`src/rtl/reaction_pkg.sv`:
```
// Shared types and constants for the reaction-timer controller: FSM state codes,
// display glyph codes and a constant-time binary-to-BCD helper.
package reaction_pkg;

    typedef enum logic [2:0] {
        IDLE   = 3'd0,
        WAIT   = 3'd1,
        ARMED  = 3'd2,
        RESULT = 3'd3,
        EARLY  = 3'd4,
        MISS   = 3'd5,
        DONE   = 3'd6
    } state_t;

    localparam logic [3:0] GLYPH_H     = 4'ha;
    localparam logic [3:0] GLYPH_I     = 4'hb;
    localparam logic [3:0] GLYPH_BLANK = 4'hc;

    localparam int MAX_DIGITS = 6;

    // Elaboration-time conversion of an integer constant to packed BCD.
    function automatic logic [4*MAX_DIGITS-1:0] to_bcd(input int unsigned value);
        logic [4*MAX_DIGITS-1:0] result;
        int unsigned             rem;
        result = '0;
        rem    = value;
        for (int d = 0; d < MAX_DIGITS; d++) begin
            result[4*d +: 4] = 4'(rem % 10);
            rem              = rem / 10;
        end
        return result;
    endfunction

endpackage

```
`src/rtl/bcd_counter.sv`:
```
// Multi-digit packed-BCD up-counter with synchronous clear and a cascaded
// decimal carry; digit 0 occupies bits [3:0].
module bcd_counter
    import reaction_pkg::*;
#(
    parameter int NUM_DIGITS = 4
) (
    input  logic                    clk,
    input  logic                    clear_n,
    input  logic                    i_clr,
    input  logic                    i_inc,
    output logic [4*NUM_DIGITS-1:0] o_value
);

    logic [4*NUM_DIGITS-1:0] r_value;
    logic [4*NUM_DIGITS-1:0] w_next;

    // NOTE: every variable written here gets a default first, so no latch is inferred.
    always_comb begin
        logic carry;
        carry  = i_inc;
        w_next = r_value;
        for (int d = 0; d < NUM_DIGITS; d++) begin
            if (carry) begin
                w_next[4*d +: 4] = (r_value[4*d +: 4] == 4'd9) ? 4'd0 : r_value[4*d +: 4] + 4'd1;
            end
            carry = carry && (r_value[4*d +: 4] == 4'd9);
        end
    end

    // NOTE: sequential state uses non-blocking assignments so all registers update together.
    always_ff @(posedge clk or negedge clear_n) begin
        if (!clear_n) begin
            r_value <= '0;
        end else if (i_clr) begin
            r_value <= '0;
        end else begin
            r_value <= w_next;
        end
    end

    assign o_value = r_value;

endmodule

```
`src/rtl/reaction_timer_ctrl.sv`:
```
// Multi-trial reaction-timer controller: HI prompt, random fore-period, LED stimulus,
// ms-resolution BCD timing, early/miss detection and best-time tracking.
module reaction_timer_ctrl
    import reaction_pkg::*;
#(
    parameter int NUM_DIGITS   = 4,
    parameter int TICK_DIV     = 50000,
    parameter int RND_W        = 4,
    parameter int MIN_DELAY_MS = 2000,
    parameter int STEP_MS      = 250,
    parameter int TIMEOUT_MS   = 1000,
    parameter int NUM_TRIALS   = 4
) (
    input  logic                    clk,
    input  logic                    clear_n,
    input  logic                    start,
    input  logic                    stop,
    input  logic [RND_W-1:0]        rnd,
    output logic [4*NUM_DIGITS-1:0] hex_out,
    output logic                    led,
    output logic [3:0]              trial_idx,
    output logic                    busy,
    output logic                    done
);

    localparam int HEX_W   = 4 * NUM_DIGITS;
    localparam int PRE_W   = $clog2(TICK_DIV);
    localparam int DLY_MAX = MIN_DELAY_MS + ((2 ** RND_W) - 1) * STEP_MS;
    localparam int DLY_W   = $clog2(DLY_MAX + 1);

    localparam logic [PRE_W-1:0]        PRE_LAST         = PRE_W'(TICK_DIV - 1);
    localparam logic [3:0]              LAST_TRIAL       = 4'(NUM_TRIALS - 1);
    localparam logic [HEX_W-1:0]        ALL_NINES        = {NUM_DIGITS{4'h9}};
    localparam logic [4*MAX_DIGITS-1:0] TIMEOUT_BCD_FULL = to_bcd(TIMEOUT_MS);
    localparam logic [HEX_W-1:0]        TIMEOUT_BCD      = TIMEOUT_BCD_FULL[HEX_W-1:0];

    localparam logic [2:0] S_IDLE   = 3'(IDLE);
    localparam logic [2:0] S_WAIT   = 3'(WAIT);
    localparam logic [2:0] S_ARMED  = 3'(ARMED);
    localparam logic [2:0] S_RESULT = 3'(RESULT);
    localparam logic [2:0] S_EARLY  = 3'(EARLY);
    localparam logic [2:0] S_MISS   = 3'(MISS);
    localparam logic [2:0] S_DONE   = 3'(DONE);

    logic [2:0]       r_state;
    logic [2:0]       w_next;
    logic [PRE_W-1:0] r_presc;
    logic [DLY_W-1:0] r_delay;
    logic [DLY_W-1:0] r_target;
    logic [DLY_W-1:0] w_target;
    logic [3:0]       r_trial;
    logic [HEX_W-1:0] r_best;
    logic [HEX_W-1:0] w_count;
    logic [HEX_W-1:0] w_hex;
    logic             w_tick;
    logic             w_delay_hit;
    logic             w_timeout;
    logic             w_enter_wait;
    logic             w_enter_armed;
    logic             w_sess_start;
    logic             w_trial_end;
    logic             w_bcd_inc;

    assign w_tick       = (r_presc == PRE_LAST);
    assign w_delay_hit  = (r_delay == r_target);
    assign w_timeout    = (w_count == TIMEOUT_BCD);
    assign w_target     = DLY_W'(MIN_DELAY_MS + int'(rnd) * STEP_MS);
    assign w_sess_start = start && (r_state == S_IDLE || r_state == S_DONE);
    assign w_trial_end  = (r_state == S_RESULT) || (r_state == S_EARLY) || (r_state == S_MISS);

    // Stop is checked before the timer conditions, so a same-cycle stop always wins.
    always_comb begin
        w_next = r_state;
        case (r_state)
            S_IDLE:   if (start) w_next = S_WAIT;
            S_WAIT: begin
                if (stop)             w_next = S_EARLY;
                else if (w_delay_hit) w_next = S_ARMED;
            end
            S_ARMED: begin
                if (stop)           w_next = S_RESULT;
                else if (w_timeout) w_next = S_MISS;
            end
            S_RESULT, S_EARLY, S_MISS: begin
                if (start) w_next = (r_trial == LAST_TRIAL) ? S_DONE : S_WAIT;
            end
            S_DONE:   if (start) w_next = S_WAIT;
            default:  w_next = S_IDLE;
        endcase
    end

    assign w_enter_wait  = (w_next == S_WAIT)  && (r_state != S_WAIT);
    assign w_enter_armed = (w_next == S_ARMED) && (r_state != S_ARMED);

    always_ff @(posedge clk or negedge clear_n) begin
        if (!clear_n) begin
            r_state <= S_IDLE;
            r_presc <= '0;
        end else begin
            r_state <= w_next;
            if (w_enter_wait || w_enter_armed || w_tick) begin
                r_presc <= '0;
            end else begin
                r_presc <= r_presc + PRE_W'(1);
            end
        end
    end

    always_ff @(posedge clk or negedge clear_n) begin
        if (!clear_n) begin
            r_delay  <= '0;
            r_target <= '0;
        end else if (w_enter_wait) begin
            r_delay  <= '0;
            r_target <= w_target;
        end else if (r_state == S_WAIT && w_tick) begin
            r_delay  <= r_delay + DLY_W'(1);
        end
    end

    always_ff @(posedge clk or negedge clear_n) begin
        if (!clear_n) begin
            r_trial <= '0;
            r_best  <= ALL_NINES;
        end else if (w_sess_start) begin
            r_trial <= '0;
            r_best  <= ALL_NINES;
        end else begin
            if (start && w_trial_end && r_trial != LAST_TRIAL) begin
                r_trial <= r_trial + 4'd1;
            end
            // Packed BCD orders the same as the decimal value, so a plain compare suffices.
            if (r_state == S_RESULT && w_count < r_best) begin
                r_best <= w_count;
            end
        end
    end

    assign w_bcd_inc = (r_state == S_ARMED) && w_tick && !stop && !w_timeout;

    bcd_counter #(
        .NUM_DIGITS (NUM_DIGITS)
    ) u_ms_count (
        .clk     (clk),
        .clear_n (clear_n),
        .i_clr   (w_enter_armed),
        .i_inc   (w_bcd_inc),
        .o_value (w_count)
    );

    always_comb begin
        w_hex = {NUM_DIGITS{GLYPH_BLANK}};
        case (r_state)
            S_IDLE: begin
                for (int d = 0; d < NUM_DIGITS; d++) begin
                    if (d == NUM_DIGITS - 1)      w_hex[4*d +: 4] = GLYPH_H;
                    else if (d == NUM_DIGITS - 2) w_hex[4*d +: 4] = GLYPH_I;
                end
            end
            S_RESULT: w_hex = w_count;
            S_EARLY:  w_hex = ALL_NINES;
            S_MISS:   w_hex = TIMEOUT_BCD;
            S_DONE:   w_hex = r_best;
            default:  ;
        endcase
    end

    assign hex_out   = w_hex;
    assign led       = (r_state == S_ARMED);
    assign busy      = (r_state == S_WAIT) || (r_state == S_ARMED);
    assign done      = (r_state == S_DONE);
    assign trial_idx = r_trial;

endmodule

```
`config.mk`:
```
export PLATFORM = ihp-sg13g2
export DESIGN_NAME = reaction_timer_ctrl
export DESIGN_NICKNAME = d
export VERILOG_FILES = /design/src/rtl/reaction_pkg.sv /design/src/rtl/bcd_counter.sv /design/src/rtl/reaction_timer_ctrl.sv
export SDC_FILE = /design/constraint.sdc
export NUM_CORES = 1
export LEC_CHECK = 0
export BUFFER_PORTS_ARGS = -buffer_cell sg13g2_buf_2
export CORE_MARGIN = 18
export CORE_UTILIZATION = 45
export CTS_CLUSTER_SIZE = 4
export DETAILED_ROUTE_END_ITERATION = 10
export GPL_ROUTABILITY_DRIVEN = 0
export PLACE_DENSITY = 0.78
export SLEW_MARGIN = 5
export SYNTH_ARGS = -nofsm -noshare
export SYNTH_HDL_FRONTEND = slang
export SYNTH_SLANG_ARGS = --single-unit
```
`constraint.sdc`:
```
create_clock -name clk -period 1.6 [get_ports clk]
set_input_delay 0.24 -clock clk [delete_from_list [all_inputs] [get_ports clk]]
set_output_delay 0.24 -clock clk [all_outputs]
set_load 0.1 [all_outputs]
```
### Word level (Yosys, flattened, before mapping)

Cells that the tools add are included.

* register bits: 81
* bits in latches: 0
* RAM bits: 0
* bits in read-only memories: 0
* input port bits: 8
* output and inout bits: 23
* logic and storage cells: 96
* memories: 0

* add/subtract/negate cells: 8
* multiply operators: 1
* div/mod/pow operators: 0
* $lt $le $gt $ge: 1
* equal/unequal tests: 19
* shift operators: 0
* multiplexer cells: 26
* bitwise logic cells: 0
* reduce and logical (&&, ||, !) cells: 31

Operator list (number)
* 2-to-1 mux 16 bit: 4
* 2-to-1 mux 4 bit: 10
* one-hot mux 8 bit (5 select lines): 1
* one-hot mux 8 bit (4 select lines): 1
* 2-to-1 mux 13 bit: 2
* 2-to-1 mux 3 bit: 7
* adder 4 x 1 -> 4 bit, second input constant: 5
* adder 16 x 1 -> 16 bit, second input constant: 1
* == test 16 x 13 -> 1 bit, second input constant: 1
* == test 16 bit, second input constant: 1
* == test 4 bit, second input constant: 4
* less-than comparator 16 bit: 1
* nonzero test 2 bit: 7
* adder 11 x 12 -> 13 bit, first input constant: 1
* adder 13 x 1 -> 13 bit, second input constant: 1
* == test 13 bit: 1
* logical AND 1 bit: 13
* one-hot mux 3 bit (4 select lines): 1
* multiplier 4 x 7 -> 11 bit, second input constant: 1
* == test 3 x 2 -> 1 bit, second input constant: 3
* == test 3 bit, second input constant: 3
* == test 3 x 1 -> 1 bit, second input constant: 2
* logical OR 1 bit: 6
* == test 4 x 2 -> 1 bit, second input constant: 1
* 7 further kinds: 8

### Longest topological paths before layout

* depth after elaboration: 9
* depth in mapped cells: 11
* depth with buffers taken out: 8

### Modules after synthesis

From an unflattened synthesis, not the netlist that was laid out.

* cells, all modules: 555
* area, all modules: 8699.5 um2

By module, submodules not included
* reaction_timer_ctrl: times used 1, cells each 454, area an instance 7090.1 um2, seq. area each 3135.3 um2
* bcd_counter: times used 1, cells each 101, area an instance 1609.3 um2, seq. area each 783.8 um2

### Least setup slack after synthesis

Ideal clock, no wire load.

* path kind: reg2out
* from: reg r_state[1]
* to: out hex_out[11]
* data arrival time: 1.631 ns
* required time: 1.360 ns
* setup slack: -0.271 ns
* stages on the path, launching flop included: 7
* path buffers: 3
* path through: dfrbpq_1 > buf_4 > buf_1 > and2_1 > and2_1 > buf_1 > a22oi_1

* cells in the longest elaborated chain, start to end: 2
* elaborated cells between the ends (all ways): 6
* those cells by class: eq/ne: 4; mux: 1; reduce/logical: 1

Ends and longest elaborated chain
* start: declaration: RTL line reaction_timer_ctrl.sv:45 `logic [2:0] r_state;`
* start signal: assignment: RTL line reaction_timer_ctrl.sv:100 `r_state <= w_next;`
* == test 3 bit
* via done: RTL line reaction_timer_ctrl.sv:23 `output logic done`
* one-hot mux 8 bit (5 select lines): RTL line reaction_timer_ctrl.sv:153 `case (r_state)`
* end: declaration: RTL line reaction_timer_ctrl.sv:19 `output logic [4*NUM_DIGITS-1:0] hex_out,`

The timed path passes the listed nets, and every way through them passes these cells.

### Worst setup path in the final report

* from: reg u_ms_count.r_value[5], in the netlist u_ms_count.o_value[5]
* to: reg r_target[12]

* cells in the longest elaborated chain, start to end: 6

Ends and longest elaborated chain
* start: declaration: RTL line bcd_counter.sv:15 `logic [4*NUM_DIGITS-1:0] r_value;`
* start signal: assignment: RTL line bcd_counter.sv:38 `r_value <= w_next;`
* == test 16 x 13 -> 1 bit: RTL line reaction_timer_ctrl.sv:66 `assign w_timeout = (w_count == TIMEOUT_BCD);`
* 2-to-1 mux 3 bit: RTL line reaction_timer_ctrl.sv:82 `else if (w_timeout) w_next = S_MISS;`
* 2-to-1 mux 3 bit: RTL line reaction_timer_ctrl.sv:81 `if (stop) w_next = S_RESULT;`
* one-hot mux 3 bit (4 select lines): RTL line reaction_timer_ctrl.sv:74 `case (r_state)`
* == test 3 x 1 -> 1 bit: RTL line reaction_timer_ctrl.sv:92 `assign w_enter_wait = (w_next == S_WAIT) && (r_state != S_WAIT);`
* logical AND 1 bit: RTL line reaction_timer_ctrl.sv:92
* end signal: assignment: RTL line reaction_timer_ctrl.sv:115 `r_target <= w_target;`
* end: declaration: RTL line reaction_timer_ctrl.sv:49 `logic [DLY_W-1:0] r_target;`

Every way passes these cells.
A chain may end at the register's enable or synchronous reset.

==> results.ini <==
[yosys]
synth_comb_area_leader = simple AND/OR/NAND/NOR gates
synth_nets = 578
yosysSeqAreaShare = 0.430
synth_area_sq_um = 9110
muxShareOfSynthArea = 0.0604
synth_compound_area_frac = 0.0872
synth_cell_types = 35
synthCells = 570
synth_simple_gate_area_frac = 0.249
synth.avg_cell_area_sq_um = 16.0
yosysWarnings = 1
ys_ff_latch = 80
synth_xor_xnor_area_share = 0.0892

[sta]
period_needed_ps = 1630
hold_viol_final = 0
slew_viol_final = 0
hold_slack_ps = 168
finClkSkew_ps = 15.7
min_period_over_period = 1.02
drv_fanout = 1
relSlewSlack = 0.877
setup_tns_ps = -127
grt_setup_unrepaired = yes
setup_slack_ps = -25.7
worst_pin_slew_ps = 308
fmax_mhz = 615
setup_viol = 10

[layout]
finish.utilization = 0.540
nets = 670
final_cell_mix = buf_1, dfrbpq_1, nor2_1
n_antenna_cell = 0
drive_above_1_share = 0.163
final_common_cell = buf_1
area_delta_synth_final_pct = 17.4

[floorplanning]
die_height_um = 178
start_util = 0.460
ioPinCount = 31
taps = 0
core.rowCount = 37
fp.dieW_um = 178
dieArea_sq_um = 31800
core_sq_um = 19800

[placement]
port_buffers = 30
dp_hpwl_um = 13000

[outcome]
violations = max-fanout violations, negative setup slack
status = complete, but fails checks

[clocking]
clock_latency_ps = 300
root_buffer = buf_8
cts_buffers = 17
clock-sinks = 80
cts_buffer_depth = 2
cts_max_level = 4
clk_pin_slew_ps = 30
cts_tree = done

[worst_setup_path]
cp_cell_sequence = nor4_2, nand4_1, a221oi_1, nand3_1, nor2_2, buf_4, mux2_2
rrSetupSlack_ps = -30
critPathMaxStageDelay_ps = 250
cp_slowest_cell = dfrbpq_1
cp_max_fo = 7
timing.critical_path.buf_inv = 1
cp.arrival_ps = 1810
crit_family = simple AND/OR/NAND/NOR gates
cp-end-kind = flop
r2r-start = u_ms_count.o_value[5]$_DFFE_PN0P_
timing.rr.end = r_target[12]$_DFFE_PN0P_
criticalPathCategory = flop to flop
start_kind = flop
worst_r2r_path_depth = 7
crit_required_ps = 1780

[routing]
wl_per_cell_um = 25.5
viasPerCell = 6.34
ant_nets = 0
dr.pass1.iters = 5
num_vias = 4281
routed_wl_um = 17200
drc_errors = 0
drtIter0Drc = 352

[grt]
grt-ovfl-total = 0
grt_max_degree = 17
grt_util_all_layers = 0.0756
grt_pass1_vias = 4296
antenna_found_initial = 0
grt_pass1_wl_um = 27800

[worst_hold_path]
min_path_type = input pin to async pin

[power_and_ir_drop]
power_leakage_nw = 644
power_density_nw_per_um2 = 815
peakVddDrop_mv = 5.61

[job]
maxCapViolCount = 0

[routing by layer]
layer	up-vias	wire length, um	track usage
Metal1	2189	-	-
Metal2	1942	9170	0.194
Metal3	150	7380	0.115
Metal4	0	683	0.00143
Metal5	-	0	0
[cells in the mapped netlist, drive strengths merged]
cell | instances | share of area
nand3b | 2 | 0.0028
nand3 | 20 | 0.020
xnor2 | 23 | 0.037
a22oi | 14 | 0.017
xor2 | 33 | 0.053
mux2 | 30 | 0.060
nor3 | 11 | 0.012
a221oi | 4 | 0.0064
and2 | 23 | 0.023
inv | 29 | 0.019
and3 | 6 | 0.0084
buf | 45 | 0.065
nor4 | 11 | 0.018
a21o | 1 | 0.0014
nor2b | 16 | 0.016
nand4 | 18 | 0.022
nand2b | 22 | 0.022
nand2 | 39 | 0.031
o21ai | 41 | 0.041
and4 | 11 | 0.018
a21oi | 22 | 0.022
dfrbpq | 80 | 0.43
nor2 | 63 | 0.051
or2 | 6 | 0.0060
[sequential cells by signal, indices dropped and copies added (netlist names)]
name / count
r_delay: 13
trial_idx: 4
r_presc: 16
r_state: 3
r_best: 16
r_target: 12
u_ms_count.o_value: 16
[stage by stage]
stage	std cells	setup WS (ps)	total power (W)	instance area, sq um
after floorplan	570	-143	0.00569	9160
after detailed placement	633	-31.0	0.00608	9460
final	675	-25.7	0.00871	10700
after global routing	675	-54.5	0.00905	10700
after global placement	633	19.2	0.00602	9460
after CTS	665	1.53	0.00852	10400
[report_power, final]
part | internal (W) | switching, W
clock network | 0.00160 | 0.000677
logic | 0.00120 | 0.00179
registers | 0.00322 | 0.000222
[repair_timing]
item | in CTS | in global routing
setup buffers | 1 | 11
pin swaps | 1 | 9
hold buffers | 0 | 0
resized for setup | 19 | 37
endpoints found under the hold margin | 0 | 0
cloned | 0 | 0
endpoints found under the setup margin | 24 | 82
[cells by family after synthesis]
family	Yosys count
buffers and inverters	74
flip-flops	80
XOR/XNOR	56
AND/OR/NAND/NOR	248
AO/OA/AOI/OAI	82
multiplexers	30
[cell type report]
type	count	area [sq um]
flip-flops and latches	80	3940
multi-input cells	416	4490
fillers	1067	9120
repair buffers	118	1220
inverters	29	180
clock buffers	32	858
[worst max path at each step]
stage | from | endpoint | slack, ps | cells past startpoint
floorplan | r_state[0]$_DFF_PN0_ | hex_out[14] | -140 | 5
CTS | r_state[0]$_DFF_PN0_ | hex_out[12] | 2 | 6
detailed placement | u_ms_count.o_value[12]$_DFFE_PN0P_ | r_target[12]$_DFFE_PN0P_ | -30 | 8
global route | u_ms_count.o_value[5]$_DFFE_PN0P_ | r_target[4]$_DFFE_PN0P_ | -50 | 7
finish | u_ms_count.o_value[5]$_DFFE_PN0P_ | r_target[12]$_DFFE_PN0P_ | -30 | 7
global placement | u_ms_count.o_value[12]$_DFFE_PN0P_ | r_target[12]$_DFFE_PN0P_ | 20 | 8
Power figures use the tool's default switching activity.
